==> src/rtl/axis_pkt_arbiter_pkg.sv <==
// Shared types for the packet-locked AXI-Stream arbiter.
//   arb_state_e : arbiter FSM encoding (IDLE waits for requests, BUSY holds a packet grant)
package axis_pkt_arbiter_pkg;

    typedef enum logic {
        IDLE = 1'b0,
        BUSY = 1'b1
    } arb_state_e;

endpackage

==> src/rtl/axis_skid.sv <==
// Two-entry AXI-Stream register slice with registered ready and registered outputs.
// Ports:
//   aclk, aresetn          clock, asynchronous active-low reset
//   s_tvalid/s_tready/s_tdata  upstream handshake (s_tready registered, high while <= 1 entry held)
//   m_tvalid/m_tready/m_tdata  downstream handshake (held stable while stalled)
module axis_skid #(
    parameter int unsigned WIDTH = 9
) (
    input  logic             aclk,
    input  logic             aresetn,
    input  logic             s_tvalid,
    output logic             s_tready,
    input  logic [WIDTH-1:0] s_tdata,
    output logic             m_tvalid,
    input  logic             m_tready,
    output logic [WIDTH-1:0] m_tdata
);

    logic             skid_valid_q, skid_valid_d;
    logic [WIDTH-1:0] skid_data_q, skid_data_d;
    logic             main_valid_d;
    logic [WIDTH-1:0] main_data_d;
    logic             ready_d;
    logic             push, pop;

    assign push = s_tvalid & s_tready;
    assign pop  = m_tvalid & m_tready;

    // Next occupancy: the output register refills from the skid entry first, then from upstream.
    always_comb begin
        skid_valid_d = skid_valid_q;
        skid_data_d  = skid_data_q;
        main_valid_d = m_tvalid;
        main_data_d  = m_tdata;
        if (!m_tvalid || pop) begin
            if (skid_valid_q) begin
                main_valid_d = 1'b1;
                main_data_d  = skid_data_q;
                skid_valid_d = 1'b0;
            end else begin
                main_valid_d = push;
                if (push) begin
                    main_data_d = s_tdata;
                end
            end
        end else if (push) begin
            skid_valid_d = 1'b1;
            skid_data_d  = s_tdata;
        end
        // The skid entry is only ever filled behind a full output register.
        ready_d = ~skid_valid_d;
    end

    always_ff @(posedge aclk or negedge aresetn) begin
        if (!aresetn) begin
            skid_valid_q <= 1'b0;
            skid_data_q  <= '0;
            m_tvalid     <= 1'b0;
            m_tdata      <= '0;
            s_tready     <= 1'b0;
        end else begin
            skid_valid_q <= skid_valid_d;
            skid_data_q  <= skid_data_d;
            m_tvalid     <= main_valid_d;
            m_tdata      <= main_data_d;
            s_tready     <= ready_d;
        end
    end

endmodule

==> src/rtl/axis_pkt_arbiter.sv <==
// Round-robin, packet-locked arbiter merging INPUTS AXI-Stream sources into one sink.
// A grant is held from the first beat of a packet through its tlast beat.
// Ports:
//   aclk, aresetn                     clock, asynchronous active-low reset
//   s_tvalid_i/s_tready_o/s_tlast_i   per-source handshake, bit i = source i
//   s_tdata_i                         source i data at [i*WIDTH +: WIDTH]
//   m_tvalid_o/m_tready_i/m_tlast_o/m_tdata_o  merged stream (through a 2-entry slice)
//   grant_o                           one-hot current grant, 0 when idle
//   busy_o                            high while a packet is in progress
module axis_pkt_arbiter
    import axis_pkt_arbiter_pkg::*;
#(
    parameter int unsigned WIDTH  = 8,
    parameter int unsigned INPUTS = 2,
    parameter int unsigned GBITS  = (INPUTS > 1) ? $clog2(INPUTS) : 1
) (
    input  logic                    aclk,
    input  logic                    aresetn,
    input  logic [INPUTS-1:0]       s_tvalid_i,
    output logic [INPUTS-1:0]       s_tready_o,
    input  logic [INPUTS-1:0]       s_tlast_i,
    input  logic [INPUTS*WIDTH-1:0] s_tdata_i,
    output logic                    m_tvalid_o,
    input  logic                    m_tready_i,
    output logic                    m_tlast_o,
    output logic [WIDTH-1:0]        m_tdata_o,
    output logic [INPUTS-1:0]       grant_o,
    output logic                    busy_o
);

    arb_state_e        state_q, state_d;
    logic [GBITS-1:0]  ptr_q, ptr_d;
    logic [GBITS-1:0]  gidx_q, gidx_d;
    logic [INPUTS-1:0] grant_q, grant_d;
    logic [GBITS-1:0]  pick;

    logic              sel_valid, sel_last;
    logic [WIDTH-1:0]  sel_data;
    logic              slice_valid, slice_ready, xfer;

    // First requesting index at or above ptr, searching cyclically.
    function automatic logic [GBITS-1:0] rr_pick(input logic [INPUTS-1:0] req,
                                                 input logic [GBITS-1:0]  ptr);
        logic [GBITS-1:0] res;
        logic [GBITS-1:0] cand;
        logic             found;
        res   = '0;
        found = 1'b0;
        for (int unsigned k = 0; k < INPUTS; k++) begin
            cand = GBITS'((32'(ptr) + k) % INPUTS);
            if (!found && req[cand]) begin
                res   = cand;
                found = 1'b1;
            end
        end
        return res;
    endfunction

    assign pick = rr_pick(s_tvalid_i, ptr_q);

    // Only the granted source's signals reach the slice.
    always_comb begin
        sel_valid = 1'b0;
        sel_last  = 1'b0;
        sel_data  = '0;
        for (int unsigned i = 0; i < INPUTS; i++) begin
            if (GBITS'(i) == gidx_q) begin
                sel_valid = s_tvalid_i[i];
                sel_last  = s_tlast_i[i];
                sel_data  = s_tdata_i[i*WIDTH +: WIDTH];
            end
        end
    end

    assign slice_valid = (state_q == BUSY) & sel_valid;
    assign xfer        = slice_valid & slice_ready;

    // Next-state: grant on the IDLE decision cycle, release on the tlast transfer.
    always_comb begin
        state_d = state_q;
        ptr_d   = ptr_q;
        gidx_d  = gidx_q;
        grant_d = grant_q;
        case (state_q)
            IDLE: begin
                if (|s_tvalid_i) begin
                    gidx_d  = pick;
                    grant_d = INPUTS'(1) << pick;
                    state_d = BUSY;
                end
            end
            BUSY: begin
                if (xfer && sel_last) begin
                    state_d = IDLE;
                    grant_d = '0;
                    ptr_d   = (gidx_q == GBITS'(INPUTS - 1)) ? '0 : gidx_q + GBITS'(1);
                end
            end
            default: state_d = IDLE;
        endcase
    end

    always_ff @(posedge aclk or negedge aresetn) begin
        if (!aresetn) begin
            state_q <= IDLE;
            ptr_q   <= '0;
            gidx_q  <= '0;
            grant_q <= '0;
        end else begin
            state_q <= state_d;
            ptr_q   <= ptr_d;
            gidx_q  <= gidx_d;
            grant_q <= grant_d;
        end
    end

    assign grant_o    = grant_q;
    assign busy_o     = (state_q == BUSY);
    assign s_tready_o = grant_q & {INPUTS{slice_ready}};

    axis_skid #(
        .WIDTH(WIDTH + 1)
    ) u_slice (
        .aclk    (aclk),
        .aresetn (aresetn),
        .s_tvalid(slice_valid),
        .s_tready(slice_ready),
        .s_tdata ({sel_last, sel_data}),
        .m_tvalid(m_tvalid_o),
        .m_tready(m_tready_i),
        .m_tdata ({m_tlast_o, m_tdata_o})
    );

endmodule

==> config.mk <==
export PLATFORM = asap7
export DESIGN_NAME = axis_pkt_arbiter
export DESIGN_NICKNAME = d
export VERILOG_FILES = /design/src/rtl/axis_pkt_arbiter_pkg.sv /design/src/rtl/axis_skid.sv /design/src/rtl/axis_pkt_arbiter.sv
export SDC_FILE = /design/constraint.sdc
export NUM_CORES = 1
export LEC_CHECK = 0
export ABC_AREA = 0
export BUFFER_PORTS_ARGS = -buffer_cell BUFx2_ASAP7_75t_R
export CAP_MARGIN = 10
export CORE_MARGIN = 0.5
export CORE_UTILIZATION = 49
export CORNER = TC
export DETAILED_ROUTE_END_ITERATION = 8
export PLACE_DENSITY_LB_ADDON = 0.25
export SLEW_MARGIN = 20
export SYNTH_ARGS = -nofsm -noshare
export SYNTH_HDL_FRONTEND = slang
export SYNTH_SLANG_ARGS = --single-unit
==> constraint.sdc <==
# times in ps, capacitances in fF
create_clock -name aclk -period 232 [get_ports aclk]
set_clock_uncertainty 20 [all_clocks]
set_input_delay 23.2 -clock aclk [delete_from_list [all_inputs] [get_ports aclk]]
set_output_delay 23.2 -clock aclk [all_outputs]
set_load 10 [all_outputs]
# Yosys cells after proc, flatten, opt, wreduce, memory -nomap -nowiden
# Cells that the tools add are included.
dict set report totals {
  ramBits 0
  rom_bits 0
  mem_count 0
  latchBits 0
  register_bits 26
  wordCells 57
}
dict set report op_classes {
  div_mod_pow 0
  order_cmp 2
  n_addsub 2
  n_shift 1
  eq_ne 2
  bitwise_logic 7
  reduce_logical 12
  multipliers 0
  muxes 22
}
# cell count
set ops {}
lappend ops {{$mux 9} 2}
lappend ops {{$mux 1} 15}
lappend ops {{$reduce_and 2->1} 5}
lappend ops {{$mux 8} 1}
lappend ops {{$lt 1x2->1 const B} 2}
lappend ops {{$mux 2} 2}
lappend ops {{$pmux 2 s2} 1}
lappend ops {{$and 1x1->1} 3}
lappend ops {{$not 1->1} 3}
lappend ops {{$add 1x1->1 const B} 2}
lappend ops {{$and 2x2->2} 1}
lappend ops {{$logic_and 1x1->1} 2}
lappend ops {{$logic_not 1->1} 2}
lappend ops {{$ne 2x1->1 const B} 1}
lappend ops {{$ne 2x2->1 const B} 1}
lappend ops {{$pmux 1 s2} 1}
lappend ops {{$reduce_bool 2->1} 1}
lappend ops {{$reduce_or 2->1} 1}
lappend ops {{$shl 1x1->2 const A} 1}
lappend ops {{$logic_or 1x1->1} 1}

# Logic depth before layout (Yosys ltp)
# Gate-level depths: netlist (run 1).
dict set report logic_depth {
  ltp_word 9
  depth_mapped 6
  ltp_nobuf 4
}

# Modules after synthesis
# Synthesis (run 1) repeated with hierarchy kept, for this count alone.
dict set report unflattened {
  cells_unflattened 154
  area_unflattened_um2 21.316
}
# module area_each_um2 seq_area_each_um2 n_inst cells_per_inst
set by_module_without_submodules {}
lappend by_module_without_submodules {axis_skid 15.411 7.961 1 104}
lappend by_module_without_submodules {axis_pkt_arbiter 5.905 1.895 1 50}

# Least setup slack after synthesis (run 1)
# No wires, ideal clock.
dict set report synth_timing {
  path_type {register -> register}
  start {reg state_q, in the netlist busy_o}
  end {reg u_slice.skid_data_q[0]}
  n_path_buf 1
  slack_ps -8.4
  setup_time_ps 24.1
  arrival_ps 196.4
  synth_period_minus_slack_ps 240.4
  required_time_ps 187.9
  stages_incl_launch_ff 5
  cell_sequence {DFFASRHQNx1 -> OR2x2 -> BUFx2 -> OR3x1 -> AOI21x1}
}
dict set report synth_between {
  elab_chain_len 3
}
# element line
set synth_rtl {}
lappend synth_rtl {{from (decl)} axis_pkt_arbiter.sv:31} ;# arb_state_e state_q, state_d;
lappend synth_rtl {{from (signal assigned)} axis_pkt_arbiter.sv:110} ;# state_q <= state_d;
lappend synth_rtl {{$and 1x1->1} axis_pkt_arbiter.sv:75} ;# assign slice_valid = (state_q == BUSY) & sel_valid;
lappend synth_rtl {{$and 1x1->1} axis_skid.sv:26} ;# assign push = s_tvalid & s_tready;
lappend synth_rtl {{$reduce_and 2->1 (no source line)} --}
lappend synth_rtl {{to (signal assigned)} axis_skid.sv:63} ;# skid_data_q <= skid_data_d;
lappend synth_rtl {{to (decl)} axis_skid.sv:20} ;# logic [WIDTH-1:0] skid_data_q, skid_data_d;
# Every way passes these cells.
# A chain may end at the register's enable or synchronous reset.

# Worst setup path in the final report (run 1)
dict set report layout_timing {
  start {reg gidx_q}
  end {reg u_slice.m_tdata[8]}
}
dict set report layout_between {
  elab_chain_len 5
}
# element line
set layout_rtl {}
lappend layout_rtl {{from (decl)} axis_pkt_arbiter.sv:33} ;# logic [GBITS-1:0] gidx_q, gidx_d;
lappend layout_rtl {{from (signal assigned)} axis_pkt_arbiter.sv:112} ;# gidx_q <= gidx_d;
lappend layout_rtl {{$mux 1} axis_pkt_arbiter.sv:67} ;# if (GBITS'(i) == gidx_q) begin
lappend layout_rtl {{$and 1x1->1} axis_pkt_arbiter.sv:75}
lappend layout_rtl {{$and 1x1->1} axis_skid.sv:26}
lappend layout_rtl {{$reduce_bool 2->1 (no source line)} --}
lappend layout_rtl {{$reduce_and 2->1 (no source line)} --}
lappend layout_rtl {{to (signal assigned)} axis_skid.sv:65} ;# m_tdata <= main_data_d;
lappend layout_rtl {{to (decl)} axis_skid.sv:16} ;# output logic [WIDTH-1:0] m_tdata
# Parallel ways exist; a longest one is shown, timed or not. The select of a mux whose other input is x is not followed.

==> impl_metrics.yaml, run 1 <==
status:
  status: "complete, but fails checks"
  violations: "negative setup slack"
layout:
  fin_cells: 303
  drive_above_1_share_pct: 45.5
  mostFrequentLayoutCell: "BUFx2"
  antenna_cells: 0
  final_cell_mix: "BUFx2 (49), DFFASRHQNx1 (26), TIEHIx1 (26), BUFx3 (24), INVx1 (20)"
  area_growth_pct: 38.6
  final_nets: 279
detailed_routing:
  vias: 1940
  finalWirelength_um: 481
  drtPass1Iterations: 2
  drt_iter0_drc: 23
  vias_per_cell: 6.40
  route.detailed.drc: 0
  final_antenna_net_count: 0
  post_drt_wl_per_cell_um: 1.59
global_routing:
  grt_pass1_wl_um: 795
  grt_pass1_vias: 1874
  grt_max_degree: 27
  overflow: 0
  track_usage_pct: 10.6
logic_synthesis:
  ys_seq_area_share_pct: 44.2
  synth_comb_area_leader: "compound AO/OA/AOI/OAI gates"
  avgSynthCellArea_um2: 0.141
  synth_area_um2: 22.3
  synth_fa_ha_area_share_pct: 0
  synth_top_area_share_pct: 44.2
  yosys.area_share.simple_pct: 21.8
  synth-seq-cells: 26
  netlist.top_cell.by_area: "DFFASRHQNx1"
  synth_cells: 158
  ys_top_cells_by_area: "DFFASRHQNx1 (44%), AOI21x1 (5.2%), AND2x2 (4.7%), AND4x1 (4.6%), INVx1 (4.1%)"
  ys_warn_count: 1
  synth-compound-area-share_pct: 24.5
  synthXorXnorAreaFrac_pct: 0
  yosysUniqueCellTypes: 28
clock_network:
  clock_path_buffers: 2
  h-tree-depth: 1
  cts_root_buffer: "BUFx2"
  clock_sinks: 26
  clkLatencyLatePin_ps: 51
  clkTransAtPathRegs_ps: 45
  cts_tree: "built"
  cts_buffers: 3
critical_path:
  path_cells: "BUFx3 > INVx5 > AO21x2 > BUFx6f > AND5x1 > AOI211x1"
  end_kind: "register"
  slowest_stage: "DFFASRHQNx1"
  crit_arrival_ps: 271
  cp_max_fo: 6
  required_ps: 259
  cpLargestDelayFamily: "flip-flops"
  path_class: "register to register"
  r2r_slack_ps: -12
  slowest_delay_ps: 69
  start_kind: "register"
  critPathBufInv: 3
power:
  p_int_uw: 564
  pwr-share-comb_pct: 67.1
  p_sw_share_pct: 45.5
  p_total_mw: 1.04
  leakage_nw: 22.4
  p_per_area_nw_per_um2: 33500
  p_sw_uw: 472
  power_frac_clock_pct: 6.6
  p_seq_share_pct: 26.3
  irDropWorstVdd_uv: 6360
flow_run:
  maxCapViolCount: 0
floorplanning:
  die_y_um: 7.75
  die_area_um2: 60.0
  num_rows: 24
  core_um2: 43.4
  initial_utilization_pct: 51.4
  die_x_um: 7.75
  pin_count: 38
timing:
  finalCritPeriodShare_pct: 105
  fin_hold_ws_ps: 5.96
  max-slew-margin-rel_pct: 63.9
  finalHoldViolations: 0
  setup_violations: 18
  slew_violations: 0
  tightest_slew_ps: 115
  rsz0062_at_grt: "yes"
  min_period_ps: 244
  fmax_ghz: 4.10
  layout_setup_ws_ps: -11.6
worst_hold_path:
  hold_class: "input port to register"
placed_design:
  placed_cells: 274
  place_congestion: 0.493
  numPortBuffers: 37
  dp_hpwl_um: 351
==> worst paths after layout <==
path,endpoint,from,cells past startpoint
max in group asynchronous,u_slice.skid_data_q[7],aresetn,4
hold reg to reg,u_slice.skid_data_q[0],u_slice.skid_data_q[0],1
setup reg to reg,u_slice.m_tdata[8],gidx_q,6
min in group asynchronous,u_slice.skid_data_q[6],aresetn,4
setup / recovery,u_slice.m_tdata[8],gidx_q,6
hold / removal,busy_o,s_tvalid_i[0],3
==> final cells by class <==
cell class	instances	area, µm²
Inverter	22	1.04
Clock buffer	4	0.394
Multi-Input combinational cell	98	10.4
Fill cell	240	12.5
Timing Repair Buffer	79	6.77
Sequential cell	26	9.86
Tap cell	48	1.40
Tie cell	26	1.14
==> through the flow <==
stage                     cell area, µm²  utilization, %  setup WS, ps  setup TNS [ps]
after floorplan                     23.5               -         -6.42           -70.3
after global placement              28.2            64.9         -6.00           -36.6
after detailed placement            28.2            64.9         -11.1            -113
after CTS                           30.1            69.3         -7.86           -87.8
after global routing                30.9            71.3         -15.1            -206
final                               30.9            71.3         -11.6            -154
==> worst register-to-register path: stages, from the launching register on <==
cell and delay, ps:
DFFASRHQNx1 69, BUFx3 30, INVx5 13, AO21x2 29, BUFx6f 22, AND5x1 43
AOI211x1 13
==> cell usage after synthesis <==
| library cell | number |
|---|---|
| OA21x2 | 6 |
| AO21x1 | 8 |
| AND5x1 | 3 |
| OAI21x1 | 1 |
| AO21x2 | 1 |
| AOI22x1 | 1 |
| AND3x1 | 4 |
| NOR2x1 | 4 |
| BUFx6f | 3 |
| INVx1 | 21 |
| OR3x1 | 8 |
| AO32x1 | 1 |
| BUFx2 | 5 |
| DFFASRHQNx1 | 26 |
| OA211x2 | 7 |
| OR4x1 | 6 |
| OR2x2 | 2 |
| AOI21x1 | 10 |
| TIEHIx1 | 1 |
| OA33x2 | 1 |
| OAI22x1 | 6 |
| AND2x2 | 12 |
| NAND2x1 | 3 |
| AOI211x1 | 3 |
| BUFx3 | 3 |
| INVx5 | 1 |
| AND4x1 | 10 |
| AO33x2 | 1 |
==> sequential cells by signal, indices dropped and copies added, names as in the netlist <==
signal,count
u_slice.m_tdata,9
u_slice.skid_data_q,9
grant_o,2
busy_o,1
gidx_q,1
ptr_q,1
u_slice.m_tvalid,1
u_slice.s_tready,1
u_slice.skid_valid_q,1
==> power by group through the flow <==
stage	combinational (mW)	sequential, mW	clock [mW]
finish	0.695	0.273	0.0680
CTS	0.653	0.275	0.0688
floorplan	0.498	0.280	0
global placement	0.612	0.281	0
detailed placement	0.621	0.283	0
global route	0.716	0.277	0.0735
==> kinds of logic after synthesis <==
| logic type | count (synthesis) |
|---|---|
| buf+inv | 33 |
| compound gates | 46 |
| other cells | 1 |
| flops | 26 |
| simple gates | 52 |
==> routing by layer <==
metal | share of wire, % | track usage [%] | wire, µm | vias to the layer above
M7 | 0 | 0 | 0 | -
M1 | - | - | - | 731
M6 | 0 | 0 | 0 | 0
M3 | 54 | 23.3 | 259 | 137
M2 | 34 | 22.4 | 162 | 1037
M4 | 7.7 | 1.93 | 37 | 35
M5 | 4.4 | 3.67 | 21 | 0
==> timing repair <==
item | in CTS | in global routing
endpoints found under the setup margin | 21 | 31
resized for setup | 7 | 9
pin swaps | 4 | 5
hold buffers | 13 | 1
endpoints found under the hold margin | 34 | 1
setup buffers | 5 | 6
(Power assumes the default switching activity.)
==> run 2, diff against run 1 <==
--- a/config.mk
+++ b/config.mk
@@ -12,7 +12,9 @@
 export CORE_UTILIZATION = 49
 export CORNER = TC
 export DETAILED_ROUTE_END_ITERATION = 8
+export MAX_ROUTING_LAYER = M5
 export PLACE_DENSITY_LB_ADDON = 0.25
+export SKIP_CTS_REPAIR_TIMING = 1
 export SLEW_MARGIN = 20
 export SYNTH_ARGS = -nofsm -noshare
 export SYNTH_HDL_FRONTEND = slang
==> run 2 against run 1 <==
Effect of this change:
- the run still ends with negative setup slack unresolved
- combinational power fell by 3.3%
- non-clock buffer count fell by 7
- maximum frequency fell by 1.1%
- clock power fell by 1%
- power fell by 1.9%
- critical path depth did not move
- highest routed layer unchanged
==> impl_metrics.yaml, run 2 (synthesized netlist as in run 1, its figures left out) <==
status:
  status: "complete, but fails checks"
  violations: "negative setup slack"
layout:
  final_cell_mix: "BUFx2 (47), DFFASRHQNx1 (26), TIEHIx1 (26), INVx1 (20), BUFx3 (19)"
  drive_above_1_share_pct: 44.4
  final_nets: 272
  final_cell_area_um2: 30.4
  area_growth_pct: 36.1
  final_core_util_pct: 70.0
  antenna_cells: 0
  mostFrequentLayoutCell: "BUFx2"
  fin_cells: 296
timing:
  max-slew-margin-rel_pct: 63.7
  finalCritPeriodShare_pct: 106
  setup_violations: 19
  finalHoldViolations: 0
  tightest_slew_ps: 116
  layout_setup_ws_ps: -14.4
  min_period_ps: 246
  fmax_ghz: 4.06
  rsz0062_at_grt: "yes"
  slew_violations: 0
floorplanning:
  pin_count: 38
  num_rows: 24
  initial_utilization_pct: 51.4
  die_y_um: 7.75
  die_x_um: 7.75
  core_um2: 43.4
  die_area_um2: 60.0
detailed_routing:
  final_antenna_net_count: 0
  drt_iter0_drc: 48
  route.detailed.drc: 0
  vias: 1845
  finalWirelength_um: 480
  post_drt_wl_per_cell_um: 1.62
  drtPass1Iterations: 3
  vias_per_cell: 6.23
power:
  p_per_area_nw_per_um2: 33400
  p_total_mw: 1.02
  leakage_nw: 21.7
  irDropWorstVdd_uv: 6820
clock_network:
  clock_sinks: 26
  clock_path_buffers: 2
  clkLatencyLatePin_ps: 50
  clkTransAtPathRegs_ps: 43
  cts_root_buffer: "BUFx2"
  cts_buffers: 3
  h-tree-depth: 1
  cts_tree: "built"
global_routing:
  grt_pass1_wl_um: 756
  grt_pass1_vias: 1769
  grt_max_degree: 27
  track_usage_pct: 13.0
  overflow: 0
placed_design:
  dp_hpwl_um: 359
  numPortBuffers: 37
  place_area_um2: 28.3
  place_congestion: 0.547
  placed_cells: 276
flow_run:
  maxCapViolCount: 0
critical_path:
  start_kind: "register"
  path_class: "register to register"
  required_ps: 258
  crit_arrival_ps: 272
  end_kind: "register"
  cp_max_fo: 6
worst_hold_path:
  hold_class: "input port to register"
[run 2: cell count changes in the layout (fill, tap and decap cells not counted), sizes merged]
cell,delta
BUF,-7
[run 2: path summary, 6_finish.rpt]
| check | slack [ps] | end | start | cells after the start |
|---|---|---|---|---|
| worst min register to register | 34 | u_slice.skid_data_q[8] | u_slice.skid_data_q[8] | 1 |
| worst max-delay path | -14 | u_slice.m_tdata[0] | gidx_q | 6 |
| worst max register to register | -14 | u_slice.m_tdata[0] | gidx_q | 6 |
| min in group asynchronous | 11 | gidx_q | aresetn | 4 |
| max in group asynchronous | 152 | u_slice.m_tdata[0] | aresetn | 4 |
| worst min-delay path | 1 | u_slice.skid_data_q[7] | s_tdata_i[15] | 4 |
[run 2: metal layers]
metal | wire length, µm | global-route usage [%] | vias up
M7 | 0 | - | -
M4 | 41 | 1.57 | 29
M3 | 256 | 21.4 | 126
M2 | 163 | 22.0 | 973
M1 | - | - | 717
M5 | 19 | 3.67 | 0
M6 | 0 | - | 0
[run 2: power breakdown]
part | internal, mW | leakage [nW] | switching [mW] | total, mW
combinational | 0.289 | 16.5 | 0.383 | 0.672
clock | 0.0279 | 0.443 | 0.0391 | 0.0670
sequential | 0.229 | 4.74 | 0.0481 | 0.277
[run 2: final cells by class]
| class | instances | area, µm² |
|---|---|---|
| Sequential cell | 26 | 9.86 |
| Multi-Input combinational cell | 98 | 10.4 |
| Clock buffer | 4 | 0.394 |
| Tie cell | 26 | 1.14 |
| Timing Repair Buffer | 72 | 6.15 |
| Tap cell | 48 | 1.40 |
| Inverter | 22 | 1.04 |
| Fill cell | 238 | 13.0 |
[run 2: stage by stage]
stage	hold WS (ps)	setup slack, ps	setup TNS [ps]
floorplan	-18.0	-6.42	-70.3
global placement	25.5	-6.26	-46.6
detailed placement	26.4	-11.0	-117
CTS	-36.8	-20.5	-218
global route	1.22	-15.2	-259
finish	1.04	-14.4	-184
[run 2: critical path: stages, from the launching register on]
cell	delay, ps
DFFASRHQNx1	74
BUFx6f	28
INVx5	11
AO21x2	27
BUFx6f	22
AND5x1	44
AOI211x1	14
==> run 3, diff against run 2 <==
--- a/config.mk
+++ b/config.mk
@@ -9,7 +9,7 @@
 export BUFFER_PORTS_ARGS = -buffer_cell BUFx2_ASAP7_75t_R
 export CAP_MARGIN = 10
 export CORE_MARGIN = 0.5
-export CORE_UTILIZATION = 49
+export CORE_UTILIZATION = 50
 export CORNER = TC
 export DETAILED_ROUTE_END_ITERATION = 8
 export MAX_ROUTING_LAYER = M5
==> constraint.sdc (replaced) <==
# times in ps, capacitances in fF
create_clock -name aclk -period 240 [get_ports aclk]
set_clock_uncertainty 20 [all_clocks]
set_input_delay 24 -clock aclk [delete_from_list [all_inputs] [get_ports aclk]]
set_output_delay 24 -clock aclk [all_outputs]
set_load 10 [all_outputs]
==> run 3 against run 2 <==
Effect of this change:
- the run still ends with negative setup slack unresolved
- critical path depth did not move
- via count is 2.6% lower
- design area shrank 4.1%
- first-iteration DRC count fell by 25%
- maximum frequency down 1.9%
- sequential power decreased by 3%
- combinational power decreased by 8.6%
- count of clock-buffer cells in the layout fell by 1
- worst setup slack improved by 3.2 ps
- wire length fell by 3.1%
- power decreased by 8.2%
- largest power group unchanged
==> impl_metrics.yaml, run 3 (synthesized netlist as in run 1, its figures left out) <==
detailed_routing:
  drt_iter0_drc: 36
  drtPass1Iterations: 2
  finalWirelength_um: 465
  vias_per_cell: 6.28
  final_antenna_net_count: 0
  post_drt_wl_per_cell_um: 1.63
  vias: 1797
  route.detailed.drc: 0
clock_network:
  cts_tree: "built"
  clkLatencyLatePin_ps: 49
  clock_sinks: 26
  clock_path_buffers: 2
  clkTransAtPathRegs_ps: 43
  h-tree-depth: 1
  cts_buffers: 3
  cts_root_buffer: "BUFx2"
power:
  p_total_uw: 933
  irDropWorstVdd_uv: 7490
  leakage_nw: 19.9
  p_per_area_nw_per_um2: 32000
flow_run:
  maxCapViolCount: 0
timing:
  fmax_ghz: 3.98
  finalHoldViolations: 0
  max-slew-margin-rel_pct: 63.6
  tightest_slew_ps: 116
  slew_violations: 0
  tns_ps: -124
  layout_setup_ws_ps: -11.1
  setup_violations: 16
  min_period_ps: 251
  finalCritPeriodShare_pct: 105
  rsz0062_at_grt: "yes"
floorplanning:
  die_x_um: 7.68
  initial_utilization_pct: 52.3
  pin_count: 38
  num_rows: 24
  die_y_um: 7.68
  core_um2: 42.7
  die_area_um2: 59.0
critical_path:
  regToRegStartpoint: "gidx_q"
  end_kind: "register"
  cp_max_fo: 6
  worstRegToRegCells: 6
  crit_arrival_ps: 280
  start_kind: "register"
  r2r_slack_ps: -11
  path_class: "register to register"
  required_ps: 269
  rr_endpoint: "u_slice.skid_data_q[5]"
layout:
  fin_cells: 286
  final_nets: 263
  antenna_cells: 0
  final_core_util_pct: 68.2
  mostFrequentLayoutCell: "BUFx2"
  final_cell_mix: "BUFx2 (44), DFFASRHQNx1 (26), TIEHIx1 (26), INVx1 (21), BUFx3 (18)"
  drive_above_1_share_pct: 41.2
  area_growth_pct: 30.5
status:
  violations: "negative setup slack"
  status: "complete, but fails checks"
placed_design:
  dp_hpwl_um: 356
  dp_slack_ps: -8.94
  numPortBuffers: 37
  placed_cells: 272
  place_congestion: 0.552
worst_hold_path:
  whs_path_depth: 4
  holdPathEnd: "u_slice.skid_data_q[0]"
  hold_class: "input port to register"
  worstHoldStart: "s_tdata_i[8]"
global_routing:
  grt_pass1_vias: 1766
  overflow: 0
  grt_pass1_wl_um: 767
  grt_max_degree: 27
  track_usage_pct: 13.5
-- run 3: power breakdown --
group	total, mW	internal, mW	switching (mW)
sequential	0.269	0.221	0.0478
clock	0.0496	0.0132	0.0364
combinational	0.614	0.255	0.359
total	0.933	0.490	0.443
-- run 3: worst max path at each step --
stage                      from                      to  slack, ps  cells after the start
3_3_place_gp             gidx_q  u_slice.skid_data_q[3]         -5                      5
6_report                 gidx_q  u_slice.skid_data_q[5]        -11                      6
3_5_place_dp             gidx_q  u_slice.skid_data_q[4]         -9                      5
4_1_cts                  gidx_q  u_slice.skid_data_q[4]        -17                      5
5_1_grt                  gidx_q      u_slice.m_tdata[4]        -19                      6
2_1_floorplan  u_slice.m_tvalid  u_slice.skid_data_q[0]          1                      5
-- run 3: per-stage QoR --
stage | hold WS (ps) | cell area [µm²]
2_1_floorplan | -17.2 | 23.4
3_3_place_gp | 26.7 | 27.9
3_5_place_dp | 27.8 | 27.9
4_1_cts | -33.7 | 28.1
5_1_grt | 0.552 | 29.1
6_report | 2.34 | 29.1
-- run 3: area by class of cell --
class	instances	area, µm²
multi-input cells	98	10.4
tie cells	26	1.14
inverters	22	1.02
clock buffers	3	0.219
repair buffers	63	5.15
fillers	219	13.6
flip-flops and latches	26	9.86
well taps	48	1.40
-- run 3: worst max-delay path, stage by stage (launching register included) --
cell         delay, ps
DFFASRHQNx1         77
BUFx6f              28
BUFx3               22
AND2x2              21
AO21x1              25
OR4x1               39
OA21x2              19
-- run 3: metal layers --
metal	part of all wire (%)	wire [µm]	vias up	global-route usage (%)
M7	0	0	-	-
M6	0	0	0	-
M5	4.1	19	0	2.65
M4	6.7	31	23	1.87
M3	52	241	102	22.5
M2	37	172	974	23.2
M1	-	-	698	-
